### src/rtl/blob_pkg.sv
// Shared encodings for the blob centroid tracker: colour modes, FSM states and marker colour.
package blob_pkg;

    localparam logic [1:0] MODE_LUMA  = 2'd0;
    localparam logic [1:0] MODE_RED   = 2'd1;
    localparam logic [1:0] MODE_GREEN = 2'd2;
    localparam logic [1:0] MODE_BLUE  = 2'd3;

    typedef enum logic [1:0] {
        ST_IDLE   = 2'd0,
        ST_DIV_X  = 2'd1,
        ST_DIV_Y  = 2'd2,
        ST_UPDATE = 2'd3
    } state_e;

    localparam logic [23:0] MARK_DEFAULT = 24'h00FF00;

endpackage

### src/rtl/seq_divider.sv
// Restoring divider, one quotient bit per cycle. nbits selects how many low dividend bits
// take part, so the same instance can serve dividends of different widths. done is high
// during the last step and quotient carries that step's result combinationally.
module seq_divider #(
    parameter int W    = 29,
    parameter int DW   = 19,
    parameter int QW   = 10,
    parameter int CNTW = $clog2(W + 1)
) (
    input  logic            clk,
    input  logic            reset,
    input  logic            start,
    input  logic [W-1:0]    dividend,
    input  logic [DW-1:0]   divisor,
    input  logic [CNTW-1:0] nbits,
    output logic            done,
    output logic [QW-1:0]   quotient
);

    logic [DW:0]     rem_q, rem_d, rem_step_s;
    logic [W-1:0]    quo_q, quo_d, quo_step_s;
    logic [DW+1:0]   shifted_s, diff_s;
    logic [CNTW-1:0] cnt_q, cnt_d, shamt_s;

    assign shamt_s  = CNTW'(W) - nbits;
    assign done     = (cnt_q == CNTW'(1));
    assign quotient = quo_step_s[QW-1:0];

    // One restoring step: shift in the next dividend bit and subtract if it fits
    always_comb begin
        shifted_s = {rem_q, quo_q[W-1]};
        diff_s    = shifted_s - {2'b00, divisor};
        if (diff_s[DW+1]) begin
            rem_step_s = shifted_s[DW:0];
            quo_step_s = {quo_q[W-2:0], 1'b0};
        end else begin
            rem_step_s = diff_s[DW:0];
            quo_step_s = {quo_q[W-2:0], 1'b1};
        end
    end

    // Load on start (dividend left-aligned), otherwise iterate until the count runs out
    always_comb begin
        rem_d = rem_q;
        quo_d = quo_q;
        cnt_d = cnt_q;
        if (start) begin
            rem_d = '0;
            quo_d = dividend << shamt_s;
            cnt_d = nbits;
        end else if (cnt_q != '0) begin
            rem_d = rem_step_s;
            quo_d = quo_step_s;
            cnt_d = cnt_q - CNTW'(1);
        end else begin
            cnt_d = cnt_q;
        end
    end

    // Divider state registers; reset aborts any running division
    always_ff @(posedge clk) begin
        if (reset) begin
            rem_q <= '0;
            quo_q <= '0;
            cnt_q <= '0;
        end else begin
            rem_q <= rem_d;
            quo_q <= quo_d;
            cnt_q <= cnt_d;
        end
    end

endmodule

### src/rtl/blob_centroid_tracker.sv
// Colour-blob tracker: classifies pixels, accumulates hit coordinates per frame, divides at
// frame end to find the centroid and overlays a crosshair on the outgoing video.
module blob_centroid_tracker
    import blob_pkg::*;
#(
    parameter int CW       = 8,
    parameter int H_ACTIVE = 640,
    parameter int V_ACTIVE = 480,
    parameter int XW       = 10,
    parameter int YW       = 9,
    parameter int NW       = 19,
    parameter int ARM      = 8,
    parameter logic [3*CW-1:0] MARK_RGB = (3*CW)'(MARK_DEFAULT)
) (
    input  logic            ball_clock,
    input  logic            reset,
    input  logic [3*CW-1:0] video_in,
    input  logic            h_sync,
    input  logic            v_sync,
    input  logic [1:0]      mode,
    input  logic [CW-1:0]   threshold,
    input  logic [NW-1:0]   min_count,
    input  logic            overlay_en,
    input  logic            vid_select,
    output logic [3*CW-1:0] video_out,
    output logic            de_out,
    output logic [XW-1:0]   center_x,
    output logic [YW-1:0]   center_y,
    output logic            obj_present,
    output logic            center_valid,
    output logic            busy
);

    localparam int SXW  = XW + NW;
    localparam int SYW  = YW + NW;
    localparam int CNTW = $clog2(SXW + 1);

    logic            de_s, h_fall_s, v_rise_s, frame_end_s, hit_s, acc_en_s, cross_s;
    logic            skip_s, div_start_s, div_done_s;
    logic [CW-1:0]   r_s, g_s, b_s;
    logic [CW+1:0]   luma_s;
    logic [XW-1:0]   dx_s, quot_s;
    logic [YW-1:0]   dy_s;
    logic [NW-1:0]   min_eff_s;
    logic [SXW-1:0]  dividend_s;
    logic [CNTW-1:0] nbits_s;

    logic [XW-1:0]   x_q, x_d;
    logic [YW-1:0]   y_q, y_d;
    logic            h_sync_q, h_sync_d, v_sync_q, v_sync_d, armed_q, armed_d;
    logic [SXW-1:0]  sum_x_q, sum_x_d;
    logic [SYW-1:0]  sum_y_q, sum_y_d;
    logic [NW-1:0]   n_q, n_d;
    logic [3*CW-1:0] video_q, video_d;
    logic            de_q, de_d;

    state_e          state_q;
    logic [SYW-1:0]  sum_y_snap_q;
    logic [NW-1:0]   n_snap_q;
    logic [XW-1:0]   cx_div_q, center_x_q;
    logic [YW-1:0]   cy_div_q, center_y_q;
    logic            obj_q, cv_q, busy_q;

    assign de_s        = h_sync & v_sync;
    assign h_fall_s    = h_sync_q & ~h_sync;
    assign v_rise_s    = ~v_sync_q & v_sync;
    assign frame_end_s = v_sync_q & ~v_sync & armed_q;

    // Sync edge history, pixel coordinates and the post-reset arming flag
    always_comb begin
        h_sync_d = h_sync;
        v_sync_d = v_sync;
        armed_d  = armed_q | v_rise_s;
        if (!h_sync) begin
            x_d = '0;
        end else if (de_s) begin
            x_d = x_q + XW'(1);
        end else begin
            x_d = x_q;
        end
        if (!v_sync) begin
            y_d = '0;
        end else if (h_fall_s) begin
            y_d = y_q + YW'(1);
        end else begin
            y_d = y_q;
        end
    end

    // Pixel classifier against the live mode and threshold
    always_comb begin
        r_s    = video_in[3*CW-1:2*CW];
        g_s    = video_in[2*CW-1:CW];
        b_s    = video_in[CW-1:0];
        luma_s = ({2'b00, r_s} + {1'b0, g_s, 1'b0} + {2'b00, b_s}) >> 2'd2;
        case (mode)
            MODE_LUMA:  hit_s = (luma_s >= {2'b00, threshold});
            MODE_RED:   hit_s = (r_s >= threshold) && (r_s > g_s) && (r_s > b_s);
            MODE_GREEN: hit_s = (g_s >= threshold) && (g_s > r_s) && (g_s > b_s);
            MODE_BLUE:  hit_s = (b_s >= threshold) && (b_s > r_s) && (b_s > g_s);
            default:    hit_s = 1'b0;
        endcase
    end

    // Per-frame accumulators; frame end clears them in the same cycle it snapshots them
    always_comb begin
        acc_en_s = de_s & (armed_q | v_rise_s) & hit_s
                   & (int'(x_q) < H_ACTIVE) & (int'(y_q) < V_ACTIVE);
        if (frame_end_s) begin
            sum_x_d = '0;
            sum_y_d = '0;
            n_d     = '0;
        end else if (acc_en_s) begin
            sum_x_d = sum_x_q + SXW'(x_q);
            sum_y_d = sum_y_q + SYW'(y_q);
            n_d     = n_q + NW'(1);
        end else begin
            sum_x_d = sum_x_q;
            sum_y_d = sum_y_q;
            n_d     = n_q;
        end
    end

    // Output pixel: mask or camera, crosshair overlay, blanked outside the active area
    always_comb begin
        dx_s    = (x_q >= center_x_q) ? (x_q - center_x_q) : (center_x_q - x_q);
        dy_s    = (y_q >= center_y_q) ? (y_q - center_y_q) : (center_y_q - y_q);
        cross_s = ((x_q == center_x_q) && (int'(dy_s) <= ARM)) ||
                  ((y_q == center_y_q) && (int'(dx_s) <= ARM));
        de_d    = de_s;
        if (!de_s) begin
            video_d = '0;
        end else if (overlay_en && obj_q && cross_s) begin
            video_d = MARK_RGB;
        end else if (vid_select) begin
            video_d = {(3*CW){hit_s}};
        end else begin
            video_d = video_in;
        end
    end

    // Datapath registers
    always_ff @(posedge ball_clock) begin
        if (reset) begin
            x_q      <= '0;
            y_q      <= '0;
            h_sync_q <= 1'b0;
            v_sync_q <= 1'b1;
            armed_q  <= 1'b0;
            sum_x_q  <= '0;
            sum_y_q  <= '0;
            n_q      <= '0;
            video_q  <= '0;
            de_q     <= 1'b0;
        end else begin
            x_q      <= x_d;
            y_q      <= y_d;
            h_sync_q <= h_sync_d;
            v_sync_q <= v_sync_d;
            armed_q  <= armed_d;
            sum_x_q  <= sum_x_d;
            sum_y_q  <= sum_y_d;
            n_q      <= n_d;
            video_q  <= video_d;
            de_q     <= de_d;
        end
    end

    // Divider control: X division starts at frame end, Y division chains off X completion
    always_comb begin
        min_eff_s   = (min_count == '0) ? NW'(1) : min_count;
        skip_s      = (n_q < min_eff_s);
        div_start_s = ((state_q == ST_IDLE) && frame_end_s && !skip_s) ||
                      ((state_q == ST_DIV_X) && div_done_s);
        if (state_q == ST_IDLE) begin
            dividend_s = sum_x_q;
            nbits_s    = CNTW'(SXW);
        end else begin
            dividend_s = SXW'(sum_y_snap_q);
            nbits_s    = CNTW'(SYW);
        end
    end

    seq_divider #(
        .W    (SXW),
        .DW   (NW),
        .QW   (XW),
        .CNTW (CNTW)
    ) u_div (
        .clk      (ball_clock),
        .reset    (reset),
        .start    (div_start_s),
        .dividend (dividend_s),
        .divisor  (n_snap_q),
        .nbits    (nbits_s),
        .done     (div_done_s),
        .quotient (quot_s)
    );

    // Centroid FSM with registered report outputs; frame ends while not idle are dropped
    always_ff @(posedge ball_clock) begin
        if (reset) begin
            state_q      <= ST_IDLE;
            sum_y_snap_q <= '0;
            n_snap_q     <= '0;
            cx_div_q     <= '0;
            cy_div_q     <= '0;
            center_x_q   <= '0;
            center_y_q   <= '0;
            obj_q        <= 1'b0;
            cv_q         <= 1'b0;
            busy_q       <= 1'b0;
        end else begin
            cv_q <= 1'b0;
            case (state_q)
                ST_IDLE: begin
                    if (frame_end_s && skip_s) begin
                        cv_q  <= 1'b1;
                        obj_q <= 1'b0;
                    end else if (frame_end_s) begin
                        sum_y_snap_q <= sum_y_q;
                        n_snap_q     <= n_q;
                        busy_q       <= 1'b1;
                        state_q      <= ST_DIV_X;
                    end
                end
                ST_DIV_X: begin
                    if (div_done_s) begin
                        cx_div_q <= quot_s;
                        state_q  <= ST_DIV_Y;
                    end
                end
                ST_DIV_Y: begin
                    if (div_done_s) begin
                        cy_div_q <= (|quot_s[XW-1:YW]) ? '1 : quot_s[YW-1:0];
                        busy_q   <= 1'b0;
                        state_q  <= ST_UPDATE;
                    end
                end
                ST_UPDATE: begin
                    center_x_q <= cx_div_q;
                    center_y_q <= cy_div_q;
                    obj_q      <= 1'b1;
                    cv_q       <= 1'b1;
                    state_q    <= ST_IDLE;
                end
                default: begin
                    busy_q  <= 1'b0;
                    state_q <= ST_IDLE;
                end
            endcase
        end
    end

    assign video_out    = video_q;
    assign de_out       = de_q;
    assign center_x     = center_x_q;
    assign center_y     = center_y_q;
    assign obj_present  = obj_q;
    assign center_valid = cv_q;
    assign busy         = busy_q;

endmodule

### config.mk
export PLATFORM = asap7
export DESIGN_NAME = blob_centroid_tracker
export DESIGN_NICKNAME = d
export VERILOG_FILES = /design/src/rtl/blob_pkg.sv /design/src/rtl/seq_divider.sv /design/src/rtl/blob_centroid_tracker.sv
export SDC_FILE = /design/constraint.sdc
export NUM_CORES = 1
export LEC_CHECK = 0
export ABC_AREA = 1
export BUFFER_PORTS_ARGS = -buffer_cell BUFx2_ASAP7_75t_R
export CORE_MARGIN = 1
export CORE_UTILIZATION = 40
export CORNER = TC
export CTS_CLUSTER_SIZE = 20
export DETAILED_ROUTE_END_ITERATION = 16
export GPL_ROUTABILITY_DRIVEN = 0
export SLEW_MARGIN = 0
export SYNTH_ARGS = -nofsm -noshare
export SYNTH_HDL_FRONTEND = slang
export SYNTH_SLANG_ARGS = --single-unit
### constraint.sdc
# times in ps, capacitances in fF
create_clock -name ball_clock -period 870 [get_ports ball_clock]
set_input_delay 130.5 -clock ball_clock [delete_from_list [all_inputs] [get_ports ball_clock]]
set_output_delay 130.5 -clock ball_clock [all_outputs]
set_load 0.5 [all_outputs]
==> results of run 1 <==
==> logic make-up (layout without fill, tap and decap cells) <==
kind of cell,after synthesis,in the layout,share of synthesized area (%)
DFF,267,267,26.4
adders and majority gates,24,24,1.46
AOI/OAI and AO/OA,795,795,29.8
buffers and inverters,533,566,9.67
xor gates and xnor gates,141,141,7.66
and+or+nand+nor,791,791,25.0
==> routing by layer <==
layer / up-vias / routed length, µm
M3: 811 / 3060
M1: 8215 / -
M7: - / 0
M5: 0 / 99
M6: 0 / 0
M2: 11420 / 2600
M4: 85 / 372
==> power breakdown <==
group          internal, W  switching [W]  total [W]  leakage, nW
clock             0.000152       0.000137   0.000288         10.1
combinational     0.000174       0.000258   0.000433          219
sequential        0.000392      0.0000148   0.000407         58.6
total             0.000718       0.000410    0.00113          287
==> Yosys cell counts <==
library cell,count
INVx1,377
NOR2x1,316
DFFHQNx1,267
NAND2x1,239
AOI21x1,237
AO21x1,177
OAI21x1,169
OA21x2,126
XOR2x2,101
BUFx2,99
AND2x2,61
AND3x1,58
XNOR2x2,40
OR4x1,25
NOR2x2,24
OA211x2,24
INVx2,23
AOI211x1,19
OR3x1,18
AO22x1,17
FAx1,16
NAND2x2,14
NAND3x1,14
INVx3,13
AOI22x1,10
BUFx3,8
BUFx6f,8
MAJx2,8
NOR3x1,7
AO221x1,6
AND4x1,5
AND5x1,3
OAI22x1,3
OR2x2,3
AO32x1,2
AOI221x1,2
BUFx4f,2
INVx4,2
OR5x1,2
AND2x4,1
AO21x2,1
AO31x2,1
BUFx12f,1
NOR3x2,1
OA22x2,1
==> state kept, by name, indices dropped and copies added, names as in the netlist <==
register,cells
armed_q,1
busy,1
center_valid,1
center_x,10
center_y,9
cx_div_q,10
cy_div_q,9
de_out,1
h_sync_q,1
n_q,19
n_snap_q,19
obj_present,1
state_q,2
sum_x_q,29
sum_y_q,28
sum_y_snap_q,28
u_div.cnt_q,5
u_div.quo_q,29
u_div.rem_q,20
v_sync_q,1
video_out,24
x_q,10
y_q,9
==> worst max-delay path, delay by kind of cell, from the launching register on <==
family	cells	cell delay [ps]
xor gates and xnor gates	1	37
DFF	1	87
buffers and inverters	4	85
AOI/OAI and AO/OA	4	72
adders and majority gates	4	111
and+or+nand+nor	13	288
==> area by class of cell <==
| type | count | area, µm² | area share, % |
|---|---|---|---|
| inverters | 415 | 19.0 | 6.15 |
| repair buffers | 123 | 9.46 | 3.06 |
| clock inverters | 4 | 0.569 | 0.184 |
| flip-flops and latches | 267 | 77.9 | 25.2 |
| clock buffers | 24 | 6.24 | 2.02 |
| multi-input cells | 1751 | 189 | 61.0 |
| well taps | 251 | 7.32 | 2.37 |
==> worst paths after layout <==
check | from | endpoint | slack [ps] | cells past startpoint
max | y_q[1] | sum_y_q[24] | 164 | 26
min | sum_y_snap_q[4] | sum_y_snap_q[4] | 52 | 1
max reg2reg | y_q[1] | sum_y_q[24] | 164 | 26
min reg2reg | sum_y_snap_q[4] | sum_y_snap_q[4] | 52 | 1
==> through the flow <==
stage	setup slack, ps	instance area, µm²
after floorplan	196	295
after global placement	140	302
after detailed placement	136	302
after CTS	164	309
after global routing	132	309
final	164	309
==> results.md, run 1 <==
- Post-Syn Instances: 2551
- Number of max-cap violations: 0
- GR Overflow Total: 0
- Max stage delay on crit path: 87 ps
- Largest buffer count on any clock path: 3
- Drt wl/cell: 2.16 µm
- Placed cells: 2807
- PortBufs: 105
- Post-synthesis sequential area ratio: 26.4%
- CTS tree: built
- Vias in the first global route: 19461
- Crit. End Element: flop
- Starting Density: 40.3%
- Die height: 29.2 µm
- Critical path class: flop to flop
- DPL Wire Length: 4.60 mm
- Die ar.: 850 µm²
- Worst-path fanout max: 6
- Syn nets: 2626
- Leak: 287 nW
- Worst-Margin Slew: 243 ps
- Worst VDD drop: 0.00210 V
- Top-area cell type share of the netlist area: 26.4%
- IO Pins: 106
- Ys Warns: 1
- Htree depth: 1
- CP most frequent cell: NAND2x1
- Global-route wire length before repair: 9.79 mm
- Fmax: 1.42 GHz
- P&R area growth vs syn: 4.76%
- Post-cts hold buffer count: 0
- Die W: 29.2 µm
- Gr busiest metal: M2
- Hold WS: 52.3 ps
- Slowest CP cell: DFFHQNx1
- Worst-path clk slew: 16 ps
- Final wirelength: 6.13 mm
- # DRC: 0
- Gr usage total: 8.58%
- Post-synth top area cell: DFFHQNx1
- Setup violations, final: 0
- Iter 0 DRT Violations: 298
- Max_slew headroom: 24.0%
- M4 GRT Util: 1.17%
- Clk sinks: 267
- Setup Fix Bufs, Post-CTS: 0
- DR pass1 iterations: 4
- Cell Rows: 100
- Worst setup SP type: flop
- Inserted Clock Buffers: 18
- Share of post-route cells with drive strength above 1: 23.1%
- Fin cells: 2835
- M2 usage in global routing: 21.1%
- Register bit total from synthesis: 267
- Fin util: 42.2%
- Ant. Diodes: 0
- Syn Std Cell Area: 295 µm²
- NumNets Final: 2651
- # fillers: 3717
- Min Tclk post-route: 706 ps
- Final Hold Violating Endpoints: 0
- Most common cell after layout, fill and taps aside: INVx1
- Distinct cells, synth: 45
- Fin. max-slew vios: 0
- Largest net degree at the start of global routing: 76
- CORE AREA: 732 µm²
- Setup TNS: 0 ps
- Clock Skew: 9.58 ps
- Worst Hold Class: flop to flop
- Vias per cell: 7.24
- Power density cells: 3650 mW/mm²
- Dominant cells by area after synthesis: DFFHQNx1 26%, AOI21x1 9.4%, NOR2x1 9.4%
- Status: finished, final reports clean
- Final Cycle Share: 81.1%
- PostCTS Resize Cnt: 0
- Synth Area per Inst: 0.116 µm²
- Crit path DAT: 773 ps
- Tot Pwr: 0.00113 W
- Antenna Nets Post-Route: 0
- RSZ-0062 raised after global routing: false
- M3 global-route usage: 18.0%
- Skew-Pair Late Insertion Delay: 89 ps
- Vias: 20531
- Commonest non-fill, non-tap cells in the layout: 375 x INVx1, 316 x NOR2x1, 267 x DFFHQNx1
- Req. time, crit path: 937 ps
- Root buffer cell: BUFx8
Note: power is estimated with default switching activity, not from simulation.
==> inputs of run 2 (changes only) <==
- clock period: 870 -> 640 ps (I/O delays scaled with it)
==> run 2 against run 1 <==
Utilization grew 0.69 points. Setup slack worse by 150 ps. Die area stayed put. Critical path type unchanged. Largest cell class unchanged. Highest routed layer unchanged.
==> results.md, run 2 (synthesis gave the netlist of run 1 again) <==
- Setup violations, final: 0 (unchanged)
- Starting Density: 40.3% (unchanged)
- Gr usage total: 8.52% (was 8.58%)
- GR Overflow Total: 0 (unchanged)
- Min Tclk post-route: 625 ps (was 706 ps)
- # DRC: 0 (unchanged)
- Most common cell after layout, fill and taps aside: INVx1 (unchanged)
- Vias per cell: 7.09 (was 7.24)
- Skew-Pair Late Insertion Delay: 89 ps (about the same)
- Critical path class: flop to flop (unchanged)
- Iter 0 DRT Violations: 307 (was 298)
- Root buffer cell: BUFx8 (unchanged)
- Reg2Reg Setup Slack: 15 ps (was 164 ps)
- Status: finished, final reports clean (unchanged)
- Clk sinks: 267 (unchanged)
- Die height: 29.2 µm (unchanged)
- Max_slew headroom: 29.3% (was 24.0%)
- Share of post-route cells with drive strength above 1: 24.7% (was 23.1%)
- CP most frequent cell: NOR2x1 (was NAND2x1)
- Clock Skew: 9.06 ps (was 9.58 ps)
- Cell Rows: 100 (unchanged)
- Largest net degree at the start of global routing: 76 (unchanged)
- CORE AREA: 732 µm² (unchanged)
- IO Pins: 106 (unchanged)
- Worst setup SP type: flop (unchanged)
- DPL Wire Length: 4.73 mm (was 4.60 mm)
- Ant. Diodes: 0 (unchanged)
- DR pass1 iterations: 4 (unchanged)
- Antenna Nets Post-Route: 0 (unchanged)
- Inserted Clock Buffers: 18 (unchanged)
- Register area: 77.9 µm² (unchanged)
- CTS tree: built (unchanged)
- # fillers: 3787 (was 3717)
- Largest buffer count on any clock path: 3 (unchanged)
- Die ar.: 850 µm² (unchanged)
- Wire length on M2: 2.60 mm (about the same)
- Fmax: 1.60 GHz (was 1.42 GHz)
- Final Hold Violating Endpoints: 0 (unchanged)
- Htree depth: 1 (unchanged)
- Multi-input gate area: 189 µm² (about the same)
- Fin util: 42.9% (was 42.2%)
- Drt wl/cell: 2.12 µm (was 2.16 µm)
- Power density cells: 4940 mW/mm² (was 3650 mW/mm²)
- Setup TNS: 0 ps (unchanged)
- Worst-path clk slew: 16 ps (about the same)
- Worst VDD drop: 0.00372 V (was 0.00210 V)
- RSZ-0062 raised after global routing: true (was false)
- WL M4: 389 µm (was 372 µm)
- Crit. End Element: flop (unchanged)
- Global-route wire length before repair: 9.77 mm (was 9.79 mm)
- WL M3: 3.03 mm (was 3.06 mm)
- NumNets Final: 2699 (was 2651)
- Leak: 297 nW (was 287 nW)
- Final Cycle Share: 97.6% (was 81.1%)
- Vias: 20452 (was 20531)
- Vias in the first global route: 19361 (was 19461)
- Largest registers: sum_x_q (29), u_div.quo_q (29) (unchanged)
- Die W: 29.2 µm (unchanged)
- Max stage delay on crit path: 57 ps (was 87 ps)
- Req. time, crit path: 711 ps (was 937 ps)
- Number of max-cap violations: 0 (unchanged)
- Commonest non-fill, non-tap cells in the layout: 374 x INVx1, 316 x NOR2x1, 267 x DFFHQNx1 (was 375 x INVx1, 316 x NOR2x1, 267 x DFFHQNx1)
- P&R area growth vs syn: 6.47% (was 4.76%)
- Worst-path fanout max: 4 (was 6)
- Worst Hold Class: input port to flop (was flop to flop)
- Crit path DAT: 696 ps (was 773 ps)
- Slowest CP cell: DFFHQNx1 (unchanged)
- PortBufs: 105 (unchanged)
- Post-cts hold buffer count: 0 (unchanged)
- Worst-Margin Slew: 226 ps (was 243 ps)
- Final wirelength: 6.13 mm (about the same)
- Fin. max-slew vios: 0 (unchanged)
## run 2: worst max-delay path: cells and delay by family, from the launching register on
kind	cells	cell delay (ps)
buf+inv	3	60
flops	1	57
simple gates	14	279
fa+ha+maj	4	103
compound gates	4	68
xor+xnor	1	38
## run 2: through the flow
stage	hold slack, ps	power, W	worst slack, ps	std cells	area (µm²)
floorplan	51.3	0.00109	0.731	2551	295
global placement	52.5	0.00117	-8.54	2841	306
detailed placement	52.8	0.00117	-23.7	2841	306
CTS	42.3	0.00156	0.981	2873	313
global route	44.2	0.00160	-15.6	2885	314
finish	45.9	0.00155	15.4	2885	314
## run 2: cell type report
type	instances	share of cell area, %
clock buffer	26	2.07
clock inverter	4	0.172
inverter	415	6.05
multi-input combinational	1751	60.1
sequential	267	24.8
tap	251	2.33
timing repair buffer	171	4.46
## run 2: repair_timing
action | in CTS | in global routing
setup buffers | 2 | 12
pin swaps | 1 | 14
resized for setup | 1 | 4
endpoints found under the setup margin | 1 | 4
## run 2: final timing paths
check | to | from | depth (start not counted)
setup / recovery | sum_y_q[24] | sum_y_q[0] | 26
hold / removal | v_sync_q | v_sync | 3
setup reg to reg | sum_y_q[24] | sum_y_q[0] | 26
hold reg to reg | sum_y_snap_q[26] | sum_y_snap_q[26] | 1
## run 2: where the power goes
part,switching (W),internal (W),total [W]
combinational,0.000354,0.000246,0.000601
sequential,0.0000197,0.000533,0.000553
clock,0.000184,0.000213,0.000397
## run 2: per-layer routing
metal / GRT usage [%] / part of all wire (%)
M5: 1.20 / 1.7
M7: 0 / 0
M6: 0 / 0
M4: 1.08 / 6.3
M2: 21.2 / 42
M3: 17.7 / 49
==> inputs of run 3 (changes only) <==
- BUFFER_PORTS_ARGS: -buffer_cell BUFx2_ASAP7_75t_R -> -buffer_cell BUFx4_ASAP7_75t_R
==> run 3 against run 2 <==
Total power increased by 0.19%. Sequential cell count did not move. Die area did not move. Wire length rose by 0.62%. Sequential share of layout area fell by 0.20 points. Via count barely moved. Utilization is 0.34 points higher. Critical endpoint unchanged. Largest cell class unchanged. Largest power group unchanged.
==> results.md, run 3 (synthesis gave the netlist of run 1 again) <==
- Place WS: -21.5 ps (was -23.7 ps)
- Gr usage total: 8.59% (was 8.52%)
- Setup violations, final: 0 (unchanged)
- PortBufs: 105 (unchanged)
- Starting Density: 40.3% (unchanged)
- Largest buffer count on any clock path: 3 (unchanged)
- Max_slew headroom: 26.1% (was 29.3%)
- Clk sinks: 267 (unchanged)
- Cell Rows: 100 (unchanged)
- Leak: 304 nW (was 297 nW)
- Ant. Diodes: 0 (unchanged)
- Antenna Nets Post-Route: 0 (unchanged)
- Worst-path fanout max: 4 (unchanged)
- Worst-path clk slew: 15 ps (was 16 ps)
- Inserted Clock Buffers: 18 (unchanged)
- Die ar.: 850 µm² (unchanged)
- Worst VDD drop: 0.00394 V (was 0.00372 V)
- Vias in the first global route: 19372 (was 19361)
- Htree depth: 1 (unchanged)
- Most common cell after layout, fill and taps aside: INVx1 (unchanged)
- Die height: 29.2 µm (unchanged)
- DR pass1 iterations: 4 (unchanged)
- Req. time, crit path: 712 ps (was 711 ps)
- Sw Share: 36.1% (was 36.0%)
- Power density cells: 4910 mW/mm² (was 4940 mW/mm²)
- Drt wl/cell: 2.14 µm (was 2.12 µm)
- GR Overflow Total: 0 (unchanged)
- NumNets Final: 2697 (was 2699)
- P&R area growth vs syn: 7.32% (was 6.47%)
- Final Hold Violating Endpoints: 0 (unchanged)
- Vias per cell: 7.10 (was 7.09)
- CTS tree: built (unchanged)
- Vias: 20462 (was 20452)
- Worst setup SP type: flop (unchanged)
- Fin area: 317 µm² (was 314 µm²)
- DPL Wire Length: 4.78 mm (was 4.73 mm)
- Worst Hold Class: input port to flop (unchanged)
- Final setup margin: 19.1 ps (was 15.4 ps)
- CORE AREA: 732 µm² (unchanged)
- Min Tclk post-route: 621 ps (was 625 ps)
- Critical path class: flop to flop (unchanged)
- Final wirelength: 6.16 mm (was 6.13 mm)
- Slowest CP cell: DFFHQNx1 (unchanged)
- Global-route wire length before repair: 9.76 mm (was 9.77 mm)
- Crit path DAT: 693 ps (was 696 ps)
- Largest net degree at the start of global routing: 63 (was 76)
- Fin. max-slew vios: 0 (unchanged)
- # DRC: 0 (unchanged)
- Root buffer cell: BUFx8 (unchanged)
- Fmax: 1.61 GHz (was 1.60 GHz)
- Final Cycle Share: 97.0% (was 97.6%)
- IO Pins: 106 (unchanged)
- Sequential Power Share: 35.6% (was 35.7%)
- Clock Skew: 8.37 ps (was 9.06 ps)
- Share of post-route cells with drive strength above 1: 24.5% (was 24.7%)
- Die W: 29.2 µm (unchanged)
- Sw power: 0.000560 W (was 0.000558 W)
- Worst-Margin Slew: 237 ps (was 226 ps)
- Skew-Pair Late Insertion Delay: 89 ps (about the same)
- Number of max-cap violations: 0 (unchanged)
- Combinational share of power: 38.9% (was 38.7%)
- Internal: 0.000993 W (about the same)
- RSZ-0062 raised after global routing: true (unchanged)
- Status: finished, final reports clean (unchanged)
- Crit. End Element: flop (unchanged)
- Iter 0 DRT Violations: 250 (was 307)
- Post-cts hold buffer count: 0 (unchanged)
- Largest registers: sum_x_q (29), u_div.quo_q (29) (unchanged)
- Commonest non-fill, non-tap cells in the layout: 374 x INVx1, 316 x NOR2x1, 267 x DFFHQNx1 (unchanged)
- Dpl cell area: 309 µm² (was 306 µm²)
- Clk pwr share: 25.5% (was 25.6%)
- Max stage delay on crit path: 61 ps (was 57 ps)
==> run 3: stage by stage <==
step	hold slack (ps)	cells	TNS [ps]	total power (W)	util [%]
2_1_floorplan	51.3	2551	0	0.00109	-
3_5_place_dp	53.0	2840	-1331	0.00117	42.2
3_3_place_gp	52.6	2840	-463	0.00117	42.2
6_report	43.6	2880	0	0.00155	43.3
5_1_grt	40.9	2880	-5.36	0.00160	43.3
4_1_cts	40.8	2874	0	0.00156	43.2
==> run 3: power groups by stage <==
| stage | Clock (W) | Combinational (W) | Sequential (W) |
|---|---|---|---|
| 6_report | 0.000396 | 0.000605 | 0.000553 |
| 5_1_grt | 0.000417 | 0.000634 | 0.000553 |
| 4_1_cts | 0.000402 | 0.000607 | 0.000554 |
| 3_5_place_dp | 0 | 0.000605 | 0.000569 |
| 3_3_place_gp | 0 | 0.000600 | 0.000569 |
| 2_1_floorplan | 0 | 0.000527 | 0.000567 |
==> run 3: timing repair <==
item / in CTS / in global routing
setup buffers: 7 / 6
endpoints found under the setup margin: 4 / 3
pin swaps: 5 / 5
gates resized for setup: 3 / 0
==> run 3: final timing paths <==
kind                         start          endpoint  slack, ps  depth (start not counted)
setup / recovery            y_q[1]       sum_y_q[24]         19                         26
hold / removal               reset       obj_present         44                          2
setup reg to reg            y_q[1]       sum_y_q[24]         19                         26
hold reg to reg   sum_y_snap_q[12]  sum_y_snap_q[12]         53                          1
==> run 3: layer usage <==
| metal | vias to the layer above | wire, µm | GRT usage (%) |
|---|---|---|---|
| M3 | 665 | 3110 | 18.2 |
| M4 | 96 | 340 | 1.24 |
| M1 | 8307 | - | - |
| M7 | - | 0 | 0 |
| M2 | 11394 | 2630 | 21.0 |
| M6 | 0 | 0 | 0 |
| M5 | 0 | 89 | 1.01 |
==> run 3: worst max-delay path, delay by kind of cell (launching register included) <==
family	cells	cell delay [ps]
and+or+nand+nor	13	258
xor gates and xnor gates	1	37
buffers and inverters	4	73
adders and majority gates	4	102
DFF	1	61
AOI/OAI and AO/OA	4	70
==> run 3: area by class of cell <==
cell class / instances / area (µm²)
repair buffers: 169 / 16.8
inverters: 415 / 19.0
clock buffers: 24 / 6.37
well taps: 251 / 7.32
clock inverters: 3 / 0.525
fillers: 3761 / 415
flip-flops and latches: 267 / 77.9
multi-input cells: 1751 / 189
